==> src/rtl/seq_pkg.sv <==
// Shared types and constants for the sequence-detector front end.
//   ser_state_t    : word_serializer FSM states
//   DEFAULT_WORD_W : default serializer word width
package seq_pkg;

    typedef enum logic {
        S_IDLE,
        S_SHIFT
    } ser_state_t;

    localparam int DEFAULT_WORD_W = 8;

endpackage

==> src/rtl/word_serializer.sv <==
// Parallel-to-serial front end for the sequence detector.
// Accepts W-bit words over a valid/ready handshake and emits them one bit per
// clock, LSB first, on `a`. A one-word hold buffer lets back-to-back words
// stream with no gap cycles.
//
// Ports:
//   clk        in   1  system clock, rising edge
//   reset      in   1  asynchronous active-high reset
//   clear      in   1  synchronous abort, drops shifter and hold contents
//   in_word    in   W  parallel word to serialize
//   in_valid   in   1  in_word is valid this cycle
//   in_ready   out  1  a word can be accepted this cycle (combinational)
//   a          out  1  serial bit (0 when a_valid is low)
//   a_valid    out  1  a carries a live bit
//   word_start out  1  a carries bit 0 of a word
module word_serializer
    import seq_pkg::*;
#(
    parameter int W = DEFAULT_WORD_W
) (
    input  logic         clk,
    input  logic         reset,
    input  logic         clear,
    input  logic [W-1:0] in_word,
    input  logic         in_valid,
    output logic         in_ready,
    output logic         a,
    output logic         a_valid,
    output logic         word_start
);

    localparam int CNT_W = $clog2(W);
    localparam logic [CNT_W-1:0] LAST_IDX = CNT_W'(W - 1);

    ser_state_t     state_reg, state_next;
    logic [W-1:0]   shift_reg, shift_next;
    logic [W-1:0]   hold_reg, hold_next;
    logic           hold_full_reg, hold_full_next;
    logic [CNT_W-1:0] bit_idx_reg, bit_idx_next;
    logic           a_reg, a_next;
    logic           a_valid_reg, a_valid_next;
    logic           word_start_reg, word_start_next;

    logic           accept;
    logic           load_en;
    logic [W-1:0]   load_word;

    always_comb begin
        state_next      = state_reg;
        shift_next      = shift_reg;
        hold_next       = hold_reg;
        hold_full_next  = hold_full_reg;
        bit_idx_next    = bit_idx_reg;
        a_next          = a_reg;
        a_valid_next    = a_valid_reg;
        word_start_next = word_start_reg;
        load_en         = 1'b0;
        load_word       = in_word;

        in_ready = !hold_full_reg && !clear && !reset;
        accept   = in_valid && in_ready;

        if (clear) begin
            state_next      = S_IDLE;
            shift_next      = '0;
            hold_next       = '0;
            hold_full_next  = 1'b0;
            bit_idx_next    = '0;
            a_next          = 1'b0;
            a_valid_next    = 1'b0;
            word_start_next = 1'b0;
        end else begin
            case (state_reg)
                S_IDLE: begin
                    if (accept) begin
                        load_en   = 1'b1;
                        load_word = in_word;
                    end
                end
                S_SHIFT: begin
                    if (bit_idx_reg == LAST_IDX) begin
                        // Last bit on the wire: reload from hold first; a bypass
                        // accept can only happen when hold is empty.
                        if (hold_full_reg) begin
                            load_en        = 1'b1;
                            load_word      = hold_reg;
                            hold_full_next = 1'b0;
                        end else if (accept) begin
                            load_en   = 1'b1;
                            load_word = in_word;
                        end else begin
                            state_next      = S_IDLE;
                            bit_idx_next    = '0;
                            a_next          = 1'b0;
                            a_valid_next    = 1'b0;
                            word_start_next = 1'b0;
                        end
                    end else begin
                        // shift_reg holds the bits not yet driven, next one at [0]
                        a_next          = shift_reg[0];
                        shift_next      = shift_reg >> 1;
                        bit_idx_next    = bit_idx_reg + CNT_W'(1);
                        word_start_next = 1'b0;
                        if (accept) begin
                            hold_next      = in_word;
                            hold_full_next = 1'b1;
                        end
                    end
                end
                default: begin
                    state_next = S_IDLE;
                end
            endcase

            // A load puts bit 0 on the wire at the same edge it is accepted.
            if (load_en) begin
                state_next      = S_SHIFT;
                a_next          = load_word[0];
                shift_next      = load_word >> 1;
                bit_idx_next    = '0;
                a_valid_next    = 1'b1;
                word_start_next = 1'b1;
            end
        end
    end

    always_ff @(posedge clk or posedge reset) begin
        if (reset) begin
            state_reg      <= S_IDLE;
            shift_reg      <= '0;
            hold_reg       <= '0;
            hold_full_reg  <= 1'b0;
            bit_idx_reg    <= '0;
            a_reg          <= 1'b0;
            a_valid_reg    <= 1'b0;
            word_start_reg <= 1'b0;
        end else begin
            state_reg      <= state_next;
            shift_reg      <= shift_next;
            hold_reg       <= hold_next;
            hold_full_reg  <= hold_full_next;
            bit_idx_reg    <= bit_idx_next;
            a_reg          <= a_next;
            a_valid_reg    <= a_valid_next;
            word_start_reg <= word_start_next;
        end
    end

    assign a          = a_reg;
    assign a_valid    = a_valid_reg;
    assign word_start = word_start_reg;

endmodule

==> config.mk <==
export PLATFORM = asap7
export DESIGN_NAME = word_serializer
export DESIGN_NICKNAME = d
export VERILOG_FILES = /design/src/rtl/seq_pkg.sv /design/src/rtl/word_serializer.sv
export SDC_FILE = /design/constraint.sdc
export NUM_CORES = 1
export LEC_CHECK = 0
export BUFFER_PORTS_ARGS = -buffer_cell BUFx2_ASAP7_75t_R
export CAP_MARGIN = 25
export CELL_PAD_IN_SITES_DETAIL_PLACEMENT = 2
export CELL_PAD_IN_SITES_GLOBAL_PLACEMENT = 2
export CORE_MARGIN = 0.5
export CORE_UTILIZATION = 44
export CORNER = BC
export CTS_BUF_LIST = BUFx8_ASAP7_75t_R
export CTS_CLUSTER_SIZE = 12
export DETAILED_ROUTE_END_ITERATION = 8
export PLACE_DENSITY = 0.95
export SKIP_CTS_REPAIR_TIMING = 1
export SLEW_MARGIN = 20
export SYNTH_ARGS = -nofsm -noshare
export SYNTH_HDL_FRONTEND = slang
export SYNTH_SLANG_ARGS = --single-unit
==> constraint.sdc <==
# times in ps, capacitances in fF
create_clock -name clk -period 519 [get_ports clk]
set_input_delay 51.9 -clock clk [delete_from_list [all_inputs] [get_ports clk]]
set_output_delay 51.9 -clock clk [all_outputs]
set_load 0.5 [all_outputs]
==> asap7_excerpts/config.mk <==
# From asap7/config.mk (excerpt)
# The design's config.mk overrides what is set with ?=.
export DONT_USE_CELLS          = *x1p*_ASAP7* *xp*_ASAP7*
export DONT_USE_CELLS          += SDF* ICG*
export IO_PLACER_H             ?= M4
export IO_PLACER_V             ?= M5
export MIN_ROUTING_LAYER       ?= M2
export MIN_CLK_ROUTING_LAYER   ?= M4
export MAX_ROUTING_LAYER       ?= M7
==> asap7_excerpts/tech.lef <==
# From asap7/lef/asap7_tech_1x_201209.lef (excerpt)
LAYER M1
  TYPE ROUTING ;
  DIRECTION VERTICAL ;
  PITCH 0.036 ;
  WIDTH 0.018 ;
END M1
LAYER M2
  TYPE ROUTING ;
  DIRECTION HORIZONTAL ;
  WIDTH 0.018 ;
  PITCH 0.045 0.036 ;
END M2
LAYER M3
  TYPE ROUTING ;
  DIRECTION VERTICAL ;
  PITCH 0.036 ;
  WIDTH 0.018 ;
END M3
LAYER M4
  TYPE ROUTING ;
  DIRECTION HORIZONTAL ;
  PITCH 0.048 ;
  WIDTH 0.024 ;
END M4
LAYER M5
  TYPE ROUTING ;
  DIRECTION VERTICAL ;
  PITCH 0.048 ;
  WIDTH 0.024 ;
END M5
LAYER M6
  TYPE ROUTING ;
  DIRECTION HORIZONTAL ;
  PITCH 0.064 ;
  WIDTH 0.032 ;
END M6
LAYER M7
  TYPE ROUTING ;
  DIRECTION VERTICAL ;
  PITCH 0.064 ;
  WIDTH 0.032 ;
  TYPE ROUTING ;
  DIRECTION VERTICAL ;
END M7
# From asap7/lef/asap7sc7p5t_28_R_1x_220121a.lef (excerpt)
SITE asap7sc7p5t
  CLASS CORE ;
  SIZE 0.054 BY 0.270 ;
END asap7sc7p5t
==> asap7_excerpts/setRC.tcl <==
# From asap7/setRC.tcl (excerpt)
# kohm/um and fF/um, for estimates until the routed wires are extracted.
set_layer_rc -layer M2 -resistance 4.62311E-02 -capacitance 1.84542E-01
set_layer_rc -layer M3 -resistance 3.63251E-02 -capacitance 1.53955E-01
set_layer_rc -layer M4 -resistance 2.03083E-02 -capacitance 1.89434E-01
set_layer_rc -layer M5 -resistance 1.93005E-02 -capacitance 1.71593E-01
set_layer_rc -layer M6 -resistance 1.18619E-02 -capacitance 1.76146E-01
set_layer_rc -layer M7 -resistance 1.25311E-02 -capacitance 1.47030E-01
set_wire_rc -signal -resistance 3.23151E-02 -capacitance 1.73323E-01
set_wire_rc -clock -resistance 5.13971E-02 -capacitance 1.44549E-01
==> asap7_excerpts/cells.lib <==
/* An excerpt, not the whole library; the values are those that the flow read. Cells: for some kinds
   of gate, the type with the most instances after synthesis of the first run. Some cells of the
   worst setup path after synthesis of the first run are included. Some of that path's arcs have
   their delay table, in full. All files have the units and conditions of the first. Other cells,
   attributes and tables are omitted. */
/* asap7/lib/NLDM/asap7sc7p5t_INVBUF_RVT_FF_nldm_220122.lib.gz */
library (asap7sc7p5t_INVBUF_RVT_FF_nldm_211120) {
  delay_model : table_lookup;
  capacitive_load_unit (1,ff);
  leakage_power_unit : "1pW";
  time_unit : "1ps";
  voltage_unit : "1V";
  input_threshold_pct_fall : 50;
  input_threshold_pct_rise : 50;
  nom_temperature : 0;
  nom_voltage : 0.77;
  output_threshold_pct_fall : 50;
  output_threshold_pct_rise : 50;
  slew_lower_threshold_pct_fall : 10;
  slew_lower_threshold_pct_rise : 10;
  slew_upper_threshold_pct_fall : 90;
  slew_upper_threshold_pct_rise : 90;
  operating_conditions (PVT_0P77V_0C) {
    process : 1;
    temperature : 0;
    voltage : 0.77;
  }
  lu_table_template (delay_template_7x7_x1) {
    variable_1 : input_net_transition;
    variable_2 : total_output_net_capacitance;
  }
  cell (INVx1_ASAP7_75t_R) {
    area : 0.04374;
    leakage_power () {
      value : 32.6162;
    }
    pin (Y) {
      direction : output;
      function : "!A";
      timing () {
        related_pin : "A";
        timing_sense : negative_unate;
        timing_type : combinational;
        cell_rise (delay_template_7x7_x1) {
          index_1 ("5, 10, 20, 40, 80, 160, 320");
          index_2 ("0.72, 1.44, 2.88, 5.76, 11.52, 23.04, 46.08");
          values ( \
            "5.14806, 7.10554, 10.9386, 18.4988, 33.611, 63.8098, 124.057", \
            "6.61307, 8.77241, 12.5882, 20.1878, 35.2695, 65.3812, 125.717", \
            "8.68634, 11.5546, 16.0743, 23.6779, 38.7117, 68.7532, 129.057", \
            "11.5826, 15.3862, 21.4407, 30.6086, 45.8807, 76.0423, 136.01", \
            "15.5679, 20.7902, 28.861, 41.2033, 59.6935, 89.9615, 149.886", \
            "21.3729, 28.3053, 39.0587, 55.8996, 80.5968, 117.616, 178.899", \
            "30.1036, 39.2435, 53.6985, 75.924, 109.691, 159.007, 233.942" \
          );
        }
      }
    }
    pin (A) {
      direction : input;
      capacitance : 0.683716;
    }
  }
}
/* asap7/lib/NLDM/asap7sc7p5t_SIMPLE_RVT_FF_nldm_211120.lib.gz */
library (asap7sc7p5t_SIMPLE_RVT_FF_nldm_250407) {
  lu_table_template (delay_template_7x7) {
    variable_1 : input_net_transition;
    variable_2 : total_output_net_capacitance;
  }
  cell (AND3x1_ASAP7_75t_R) {
    area : 0.08748;
    pin (Y) {
      direction : output;
      function : "(A * B * C)";
      timing () {
        related_pin : "C";
        timing_sense : positive_unate;
        timing_type : combinational;
        cell_rise (delay_template_7x7) {
          index_1 ("5, 10, 20, 40, 80, 160, 320");
          index_2 ("0.72, 1.44, 2.88, 5.76, 11.52, 23.04, 46.08");
          values ( \
            "17.1344, 19.7394, 24.1915, 32.1907, 47.435, 77.6336, 137.918", \
            "17.804, 20.4043, 24.8589, 32.8505, 48.1122, 78.3154, 138.603", \
            "19.0026, 21.6116, 26.0782, 34.0846, 49.3432, 79.5548, 139.834", \
            "20.7297, 23.4116, 27.9541, 36.0842, 51.4143, 81.6178, 141.896", \
            "23.4045, 26.1564, 30.7353, 38.9204, 54.353, 84.6764, 144.965", \
            "27.0181, 29.9648, 34.7576, 43.1155, 58.604, 88.9535, 149.403", \
            "31.4445, 34.7351, 39.9432, 48.6956, 64.5387, 95.1238, 155.654" \
          );
        }
      }
    }
    pin (A) {
      direction : input;
      capacitance : 0.653322;
    }
    pin (B) {
      direction : input;
      capacitance : 0.612447;
    }
    pin (C) {
      direction : input;
      capacitance : 0.645417;
    }
  }
  cell (NOR2x1_ASAP7_75t_R) {
    area : 0.08748;
    cell_leakage_power : 45.8729;
    leakage_power () {
      value : 45.8729;
    }
    pin (Y) {
      direction : output;
      function : "(!A * !B)";
    }
    pin (A) {
      direction : input;
      capacitance : 1.08944;
    }
    pin (B) {
      direction : input;
      capacitance : 1.10419;
    }
  }
}
/* asap7/lib/NLDM/asap7sc7p5t_SEQ_RVT_FF_nldm_220123.lib */
library (asap7sc7p5t_SEQ_RVT_FF_nldm_220123) {
  cell (DFFASRHQNx1_ASAP7_75t_R) {
    area : 0.37908;
    leakage_power () {
      value : 190.671;
    }
    pin (QN) {
      direction : output;
      function : "IQN";
    }
    pin (CLK) {
      direction : input;
      capacitance : 0.503152;
    }
    pin (D) {
      direction : input;
      capacitance : 0.623429;
    }
    pin (RESETN) {
      direction : input;
      capacitance : 0.802909;
    }
    pin (SETN) {
      direction : input;
      capacitance : 1.16446;
    }
    ff (IQN,IQNN) {
      clear : "!SETN";
      clocked_on : "CLK";
      next_state : "!D";
      preset : "!RESETN";
    }
  }
}
* Use of the excerpt's cells after synthesis of the first run
** Instances and area
- DFFASRHQNx1 :: count 23, area 8.719 µm²
- INVx1 :: count 21, area 0.919 µm²
- NOR2x1 :: count 17, area 1.487 µm²
- AND3x1 :: count 6, area 0.525 µm²
- other types (30) :: count 78, area 9.025 µm²
- all cells :: count 145, area 20.674 µm²

* Worst setup path after synthesis of the first run, arc by arc
No wires, ideal clock.
** Launch
- Path type :: in2out
- Input arrival :: 51.9 ps
** Arcs
- INVx1 :: arc A to Y, edges fall to rise, input slew 0.0 ps, load 19.11 fF, arc delay 51.9 ps
- AND3x1 :: arc C to Y, edges rise to rise, input slew 114.5 ps, load 0.50 fF, arc delay 24.1 ps
** At the end point
- Arrival time :: 127.9 ps
- Data required time :: 467.1 ps
- Setup slack :: 339.2 ps

==> out/summary.txt, run 1 <==
Port-buffer cells: 15
GP Congestion: 0.487
Worst-Skew Late Latency: 34 ps
synth-to-layout area growth: 14.8%
drt total wl: 432 µm
status: finished, final reports clean
DRC: 0
Initial Utilization: 45.0%
critical path class: register to register
Reg clk slew, reported paths: 13 ps
Largest register FFs: 8
io pins: 16
vias in the first global route: 1481
Post-Synthesis Cell Area: 20.7 µm²
clock tree sinks: 23
Clock Tree Root: BUFx8
Max Fclk: 4.44 GHz
ant diodes: 0
max_cap viols: 0
max_slew headroom: 52.4%
Via-to-Cell Ratio: 6.41
Worst EP arrival: 256 ps
Die H: 7.85 µm
First-pass DRT Iterations: 2
M4 routed WL: 28 µm
Synth area leader: DFFASRHQNx1
number of synthesized register bits: 23
Pins Over Slew Limit: 0
global-route wire length before repair: 712 µm
post-layout util: 51.7%
global route overflow: 0
worst-path fanout max: 16
clock buffer depth: 2
Warnings, synthesis: 1
Syn Area/Cell: 0.143 µm²
DR vias: 1456
ranking of synthesized cells by area: DFFASRHQNx1 42%, NOR2x1 7.2%, OAI21x1 4.5%, INVx1 4.4%, AND2x2 4.2%
Fin. Hold Viols: 0
H-tree levels: 1
count of cell types in the netlist: 34
DR top layer: M5
unrepaired setup endpoints after global routing: no
most common cell in the synthesized netlist: DFFASRHQNx1
worst slew pin tran: 152 ps
share of post-route cells with drive strength above 1: 26.0%
hpwl dp: 302 µm
setup TNS: 0 ps
top cells by count, synth: 23 x DFFASRHQNx1, 21 x INVx1, 17 x NOR2x1
DIE AREA: 61.7 µm²
fin nets: 190
non-filler cells, final: 227
M2 wire length: 159 µm
pin count of the biggest net entering global routing: 25
Design Power: 0.121 mW
WL per Instance: 1.90 µm
element type at the critical path end: register
required time of the worst setup path: 550 ps
Async SR Flop Fraction: 100%
Num CTS Buffers: 3
Die Wd: 7.85 µm
leakage power total: 10.2 nW
core area: 45.9 µm²
Final Skew: 1.33 ps
Mapped Cells: 145
Final min period: 225 ps
sequential-to-total area share from yosys stat: 42.2%
Peak VDD IR: 1.27 mV
worst min path class: input port to register
Detail Route Antenna Nets: 0
Pwr Density: 5090 mW/mm²
top-area cell type share of the netlist area: 42.2%
final period utilization: 43.4%
DP Cell Count: 223
Starting DRT DRC Count: 53
CP startpoint kind: register
CTS tree: done
Final setup viols: 0
Rows: 25
# fillers: 303
most used flip-flop cell after synthesis: DFFASRHQNx1
M3 Routed Length: 234 µm
gr usage total: 9.57%
[worst paths after layout]
kind,start,end,slack (ps),cells past startpoint
setup / recovery,state_reg,shift_reg[3],294,4
hold / removal,in_word[5],hold_reg[5],37,4
setup reg to reg,state_reg,shift_reg[3],294,4
hold reg to reg,hold_reg[6],hold_reg[6],39,1
max in group asynchronous,reset,bit_idx_reg[1],437,2
min in group asynchronous,reset,shift_reg[0],55,2
[worst max-delay path, cell delays in order (launching register included)]
cell,delay [ps]
DFFASRHQNx1,65
OR5x1,76
AND2x4,29
OA211x2,21
AO221x2,25
[stage by stage]
step / area [µm²] / setup WS [ps] / hold WS (ps)
after floorplan: 21.6 / 339 / 38.2
after global placement: 23.2 / 297 / 39.0
after detailed placement: 23.2 / 295 / 39.5
after CTS: 23.7 / 294 / 37.8
after global routing: 23.7 / 289 / 38.8
final: 23.7 / 294 / 37.3
[cell type report]
class	count	area [µm²]	share of cell area, %
Tie cell	23	1.01	4.24
Clock inverter	1	0.0437	0.184
Tap cell	50	1.46	6.14
Multi-Input combinational cell	91	9.97	42.0
Inverter	21	0.919	3.87
Sequential cell	23	8.72	36.7
Timing Repair Buffer	15	1.09	4.61
Clock buffer	3	0.525	2.21
[layout by cell type, fill, tap and decap left out, drive strengths merged]
| cell | count |
|---|---|
| DFFASRHQN | 23 |
| TIEHI | 23 |
| INV | 22 |
| BUF | 18 |
| NOR2 | 17 |
| AND2 | 11 |
| AO21 | 9 |
| OR4 | 8 |
| OAI21 | 8 |
| AND3 | 6 |
| OA21 | 3 |
| OA31 | 3 |
| OR3 | 3 |
| AO32 | 3 |
| OA211 | 3 |
| OR2 | 3 |
| AO222 | 2 |
| AO221 | 2 |
| NOR3 | 1 |
| AO31 | 1 |
| OR5 | 1 |
| AOI22 | 1 |
| NAND2 | 1 |
| AOI221 | 1 |
| AOI21 | 1 |
| AND4 | 1 |
| AO211 | 1 |
| AO22 | 1 |
[where the power goes]
group	internal (mW)	total [mW]	switching, mW
combinational	0.0103	0.0249	0.0145
clock	0.0268	0.0490	0.0223
sequential	0.0435	0.0470	0.00346
[layer usage]
layer	GRT usage (%)	vias up
M7	0	-
M6	0	0
M5	2.58	0
M4	2.24	11
M3	21.2	64
M2	20.1	839
M1	-	542
[cell families after synthesis]
| logic type | synth area share [%] |
|---|---|
| AOI/OAI and AO/OA | 24.7 |
| buffers and inverters | 9.38 |
| DFF | 42.2 |
| other | 0.212 |
| and+or+nand+nor | 23.6 |
Note: power is estimated with default switching activity, not from simulation.
==> run 2, diff against run 1 <==
Settings changed: ABC_AREA from default to 1, CORE_UTILIZATION 44 to 41, PLACE_DENSITY 0.95 to 0.9.
Clock period 519 ps to 210 ps, I/O delays scaled along.
==> out/summary.txt, run 2 <==
fin nets: 237
max incr delay on CP: 51 ps
status: finished, final reports clean
Port-buffer cells: 15
Worst EP arrival: 220 ps
Rows: 27
Sequential cell area: 8.72 µm²
Pwr Density: 16500 mW/mm²
most used flip-flop cell after synthesis: DFFASRHQNx1
Clock Tree Root: BUFx8
most frequent cells in the layout: 37 x NAND2x1, 35 x INVx1, 23 x OAI21x1, 23 x DFFASRHQNx1, 23 x TIEHIx1
Design Power: 0.462 mW
count of cell types in the netlist: 20
most common cell in the synthesized netlist: NAND2x1
vias in the first global route: 1606
H-tree levels: 1
global-route wire length before repair: 776 µm
DIE AREA: 73.9 µm²
Max Fclk: 5.02 GHz
footprint of the multi-input gates: 12.5 µm²
Slowest-stage cell, CP: DFFASRHQNx1
ant diodes: 0
number of synthesized register bits: 23
Syn Area/Cell: 0.131 µm²
critical path class: register to register
Pins Over Slew Limit: 0
max_slew headroom: 80.6%
worst-path fanout max: 7
core area: 54.7 µm²
required time of the worst setup path: 231 ps
top cells by count, synth: 37 x NAND2x1, 34 x INVx1, 23 x DFFASRHQNx1, 23 x OAI21x1, 14 x NAND3x1
commonest non-fill, non-tap cell in the layout: NAND2x1
# fillers: 392
Async SR Flop Fraction: 100%
worst slew pin tran: 62.0 ps
Fin. Hold Viols: 0
WL per Instance: 1.72 µm
Mapped Cells: 180
element type at the critical path end: register
max_cap viols: 0
Final Skew: 1.81 ps
Reg clk slew, reported paths: 13 ps
top-area cell type share of the netlist area: 36.8%
CP startpoint kind: register
CTS tree: done
Worst-Skew Late Latency: 35 ps
leakage power total: 13.2 nW
Post-Synthesis Cell Area: 23.7 µm²
Peak VDD IR: 3.33 mV
io pins: 16
sequential-to-total area share from yosys stat: 36.8%
Num CTS Buffers: 3
pin count of the biggest net entering global routing: 24
clock buffer depth: 2
drt total wl: 477 µm
share of post-route cells with drive strength above 1: 18.3%
Detail Route Antenna Nets: 0
Die H: 8.60 µm
critical-path cell list: INVx1, NAND2x2, NAND2x1, OAI21x1, BUFx3, NOR2x1, OAI21x1
clock tree sinks: 23
final period utilization: 94.9%
ranking of synthesized cells by area: DFFASRHQNx1 37%, NAND2x1 14%, OAI21x1 11%, NAND3x1 9.5%, INVx1 6.3%
Final setup viols: 0
DRC: 0
setup TNS: 0 ps
global route overflow: 0
synth-to-layout area growth: 18.2%
hpwl dp: 375 µm
GP Congestion: 0.519
gr usage total: 8.39%
worst min path class: input port to register
First-pass DRT Iterations: 2
unrepaired setup endpoints after global routing: no
Synth area leader: DFFASRHQNx1
Initial Utilization: 43.2%
DR vias: 1556
Starting DRT DRC Count: 21
Largest register FFs: 8
Final min period: 199 ps
Warnings, synthesis: 1
Via-to-Cell Ratio: 5.60
most used cell, CP: OAI21x1
Die Wd: 8.60 µm
==> run 2: cell types whose count changed after synthesis, moves of 8 or more <==
| cell | before | now |
|---|---|---|
| OAI21x1 | 8 | 23 |
| NAND3x1 | 0 | 14 |
| INVx1 | 21 | 34 |
| NAND2x1 | 1 | 37 |
| AOI21x1 | 1 | 9 |
==> run 2: cells by family after synthesis <==
kind of cell           count (synthesis)  synth area share, %
and+or+nand+nor                       75                 34.9
DFF                                   23                 36.8
buffers and inverters                 44                 10.2
other                                  1                0.185
AOI/OAI and AO/OA                     37                 17.8
==> run 2: report_power, final <==
part / internal, mW / switching [mW]
sequential: 0.148 / 0.0230
clock: 0.0662 / 0.0538
combinational: 0.0599 / 0.112
total: 0.274 / 0.189
==> run 2: worst paths after layout <==
kind / cells after the start / endpoint / from / slack, ps
max: 7 / shift_reg[1] / bit_idx_reg[2] / 11
min: 3 / hold_reg[0] / in_word[0] / 4
max reg2reg: 7 / shift_reg[1] / bit_idx_reg[2] / 11
min reg2reg: 1 / word_start / word_start / 38
max in group asynchronous: 3 / shift_reg[1] / reset / 176
min in group asynchronous: 3 / state_reg / reset / 18
==> run 2: area by class of cell <==
type	instances	area share, %
clock buffers	3	1.88
flip-flops and latches	23	31.2
inverters	37	5.94
well taps	54	5.63
tie cells	23	3.60
repair buffers	25	7.03
multi-input cells	112	44.6
clock inverters	1	0.156
==> run 2: metal layers <==
metal	wire length, µm	vias to the layer above	track usage [%]
M5	6	0	1.73
M1	-	623	-
M7	0	-	0
M6	0	0	0
M3	254	46	18.0
M2	193	874	19.0
M4	22	13	1.54
==> run 2: critical path: cells and delay by family (launching register included) <==
kind / cells / cell delay [ps]
compound gates: 2 / 33
simple gates: 3 / 52
buf+inv: 2 / 46
flops: 1 / 51
==> run 2: per-stage QoR <==
| stage | util [%] | cell area (µm²) | hold slack (ps) | std cells | worst slack, ps |
|---|---|---|---|---|---|
| 6_report | 51.1 | 28.0 | 3.74 | 278 | 10.7 |
| 5_1_grt | 51.1 | 28.0 | 4.40 | 278 | 1.98 |
| 4_1_cts | 51.1 | 28.0 | 3.65 | 278 | 12.2 |
| 3_5_place_dp | 50.1 | 27.4 | 38.3 | 274 | 15.7 |
| 3_3_place_gp | 50.1 | 27.4 | 37.7 | 274 | 19.1 |
| 2_1_floorplan | - | 24.6 | 25.1 | 202 | 16.7 |
==> run 3, diff against run 2 <==
Settings changed: CAP_MARGIN 25 to 20, CORE_ASPECT_RATIO from default to 2.
==> out/summary.txt, run 3 (same netlist as run 2, synthesis figures left out) <==
Worst-Skew Late Latency: 36 ps
max incr delay on CP: 52 ps
leakage power total: 13.4 nW
Via-to-Cell Ratio: 5.14
setup TNS: 0 ps
DP Cell Count: 299
Worst EP arrival: 219 ps
element type at the critical path end: register
clock buffer depth: 2
WL per Instance: 1.71 µm
Num CTS Buffers: 3
global-route wire length before repair: 871 µm
most frequent cells in the layout: 37 x NAND2x1, 35 x INVx1, 23 x OAI21x1, 23 x DFFASRHQNx1, 23 x TIEHIx1
fin nets: 238
Clock Power Share: 26.0%
Peak VDD IR: 8.02 mV
required time of the worst setup path: 232 ps
commonest non-fill, non-tap cell in the layout: NAND2x1
Die Wd: 6.37 µm
Rows: 39
sequential power share: 36.0%
most used cell, CP: INVx2
# fillers: 397
Detail Route Antenna Nets: 0
Fin. Hold Viols: 0
CP startpoint kind: register
hold path cells: 3
Initial Utilization: 42.5%
GP Congestion: 0.500
max_cap viols: 0
DRC: 0
First-pass DRT Iterations: 3
hpwl dp: 428 µm
H-tree levels: 1
Max Fclk: 5.07 GHz
DIE AREA: 74.8 µm²
drt total wl: 518 µm
Pwr Density: 16200 mW/mm²
non-filler cells, final: 303
synth-to-layout area growth: 21.8%
worst min path class: input port to register
global route overflow: 0
Clock Tree Root: BUFx8
Final setup viols: 0
worst slew pin tran: 61.9 ps
NetSw: 0.190 mW
critical path class: register to register
Final min period: 197 ps
io pins: 16
status: finished, final reports clean
Pins Over Slew Limit: 0
unrepaired setup endpoints after global routing: no
critical-path cell list: INVx2, NOR2x1, AOI21x1, AO21x1, INVx2, OAI21x1
Largest register FFs: 8
Reg clk slew, reported paths: 13 ps
max_slew headroom: 80.7%
Slowest-stage cell, CP: DFFASRHQNx1
worst-path fanout max: 9
DR vias: 1558
Net Sw Frac: 40.6%
Die H: 11.7 µm
pin count of the biggest net entering global routing: 24
ant diodes: 0
r2r worst-path depth: 6
final period utilization: 94.0%
share of post-route cells with drive strength above 1: 18.7%
clock tree sinks: 23
Starting DRT DRC Count: 28
vias in the first global route: 1794
P_int: 0.278 mW
Port-buffer cells: 15
CTS tree: done
Logic pwr share: 38.0%
core area: 55.7 µm²
gr usage total: 9.42%
Final Skew: 1.40 ps
-- run 3: changes by cell type in the layout (fill, tap and decap cells not counted) --
cell / before / now
BUFx6f: 0 / 1
-- run 3: metrics by stage --
stage / hold WS [ps] / worst slack (ps) / power (mW) / area [µm²] / util (%)
2_1_floorplan: 25.1 / 16.7 / 0.308 / 24.6 / -
5_1_grt: 4.51 / 4.94 / 0.486 / 28.8 / 51.7
3_3_place_gp: 37.6 / 20.0 / 0.345 / 28.3 / 50.7
3_5_place_dp: 38.6 / 14.7 / 0.350 / 28.3 / 50.7
4_1_cts: 3.34 / 13.0 / 0.472 / 28.8 / 51.7
6_report: 3.94 / 12.6 / 0.467 / 28.8 / 51.7
-- run 3: path summary, 6_finish.rpt --
kind,slack [ps],startpoint,end
min reg2reg,38,a_valid,a_valid
max in group asynchronous,173,reset,shift_reg[1]
min in group asynchronous,20,reset,hold_full_reg
max,13,hold_full_reg,hold_reg[3]
min,4,in_word[6],hold_reg[6]
max reg2reg,13,hold_full_reg,hold_reg[3]
-- run 3: area by class of cell --
| cell class | instances | area [µm²] | area share [%] |
|---|---|---|---|
| clock buffers | 3 | 0.525 | 1.82 |
| clock inverters | 1 | 0.0437 | 0.152 |
| inverters | 37 | 1.66 | 5.77 |
| multi-input cells | 112 | 12.5 | 43.3 |
| flip-flops and latches | 23 | 8.72 | 30.2 |
| well taps | 78 | 2.27 | 7.89 |
| tie cells | 23 | 1.01 | 3.49 |
| repair buffers | 26 | 2.11 | 7.33 |
-- run 3: power groups by stage --
stage | Combinational, mW | Sequential [mW] | Clock (mW)
final | 0.178 | 0.168 | 0.122
after global routing | 0.189 | 0.170 | 0.128
after CTS | 0.180 | 0.169 | 0.123
after detailed placement | 0.179 | 0.171 | 0
after global placement | 0.175 | 0.170 | 0
after floorplan | 0.128 | 0.180 | 0
-- run 3: layer usage --
metal  vias up  global-route usage (%)  part of all wire [%]  wire length, µm
M1         625                       -                     -                -
M2         876                    15.8                    31              160
M3          42                    24.6                    64              330
M4          15                   0.775                   2.3               12
M5           0                    3.38                   2.9               15
M6           0                       0                     0                0
M7           -                       0                     0                0
-- run 3: worst max-delay path, delay by kind of cell (launching register included) --
family                 cells  cell delay, ps
AOI/OAI and AO/OA          3              78
DFF                        1              52
buffers and inverters      2              39
and+or+nand+nor            1              11
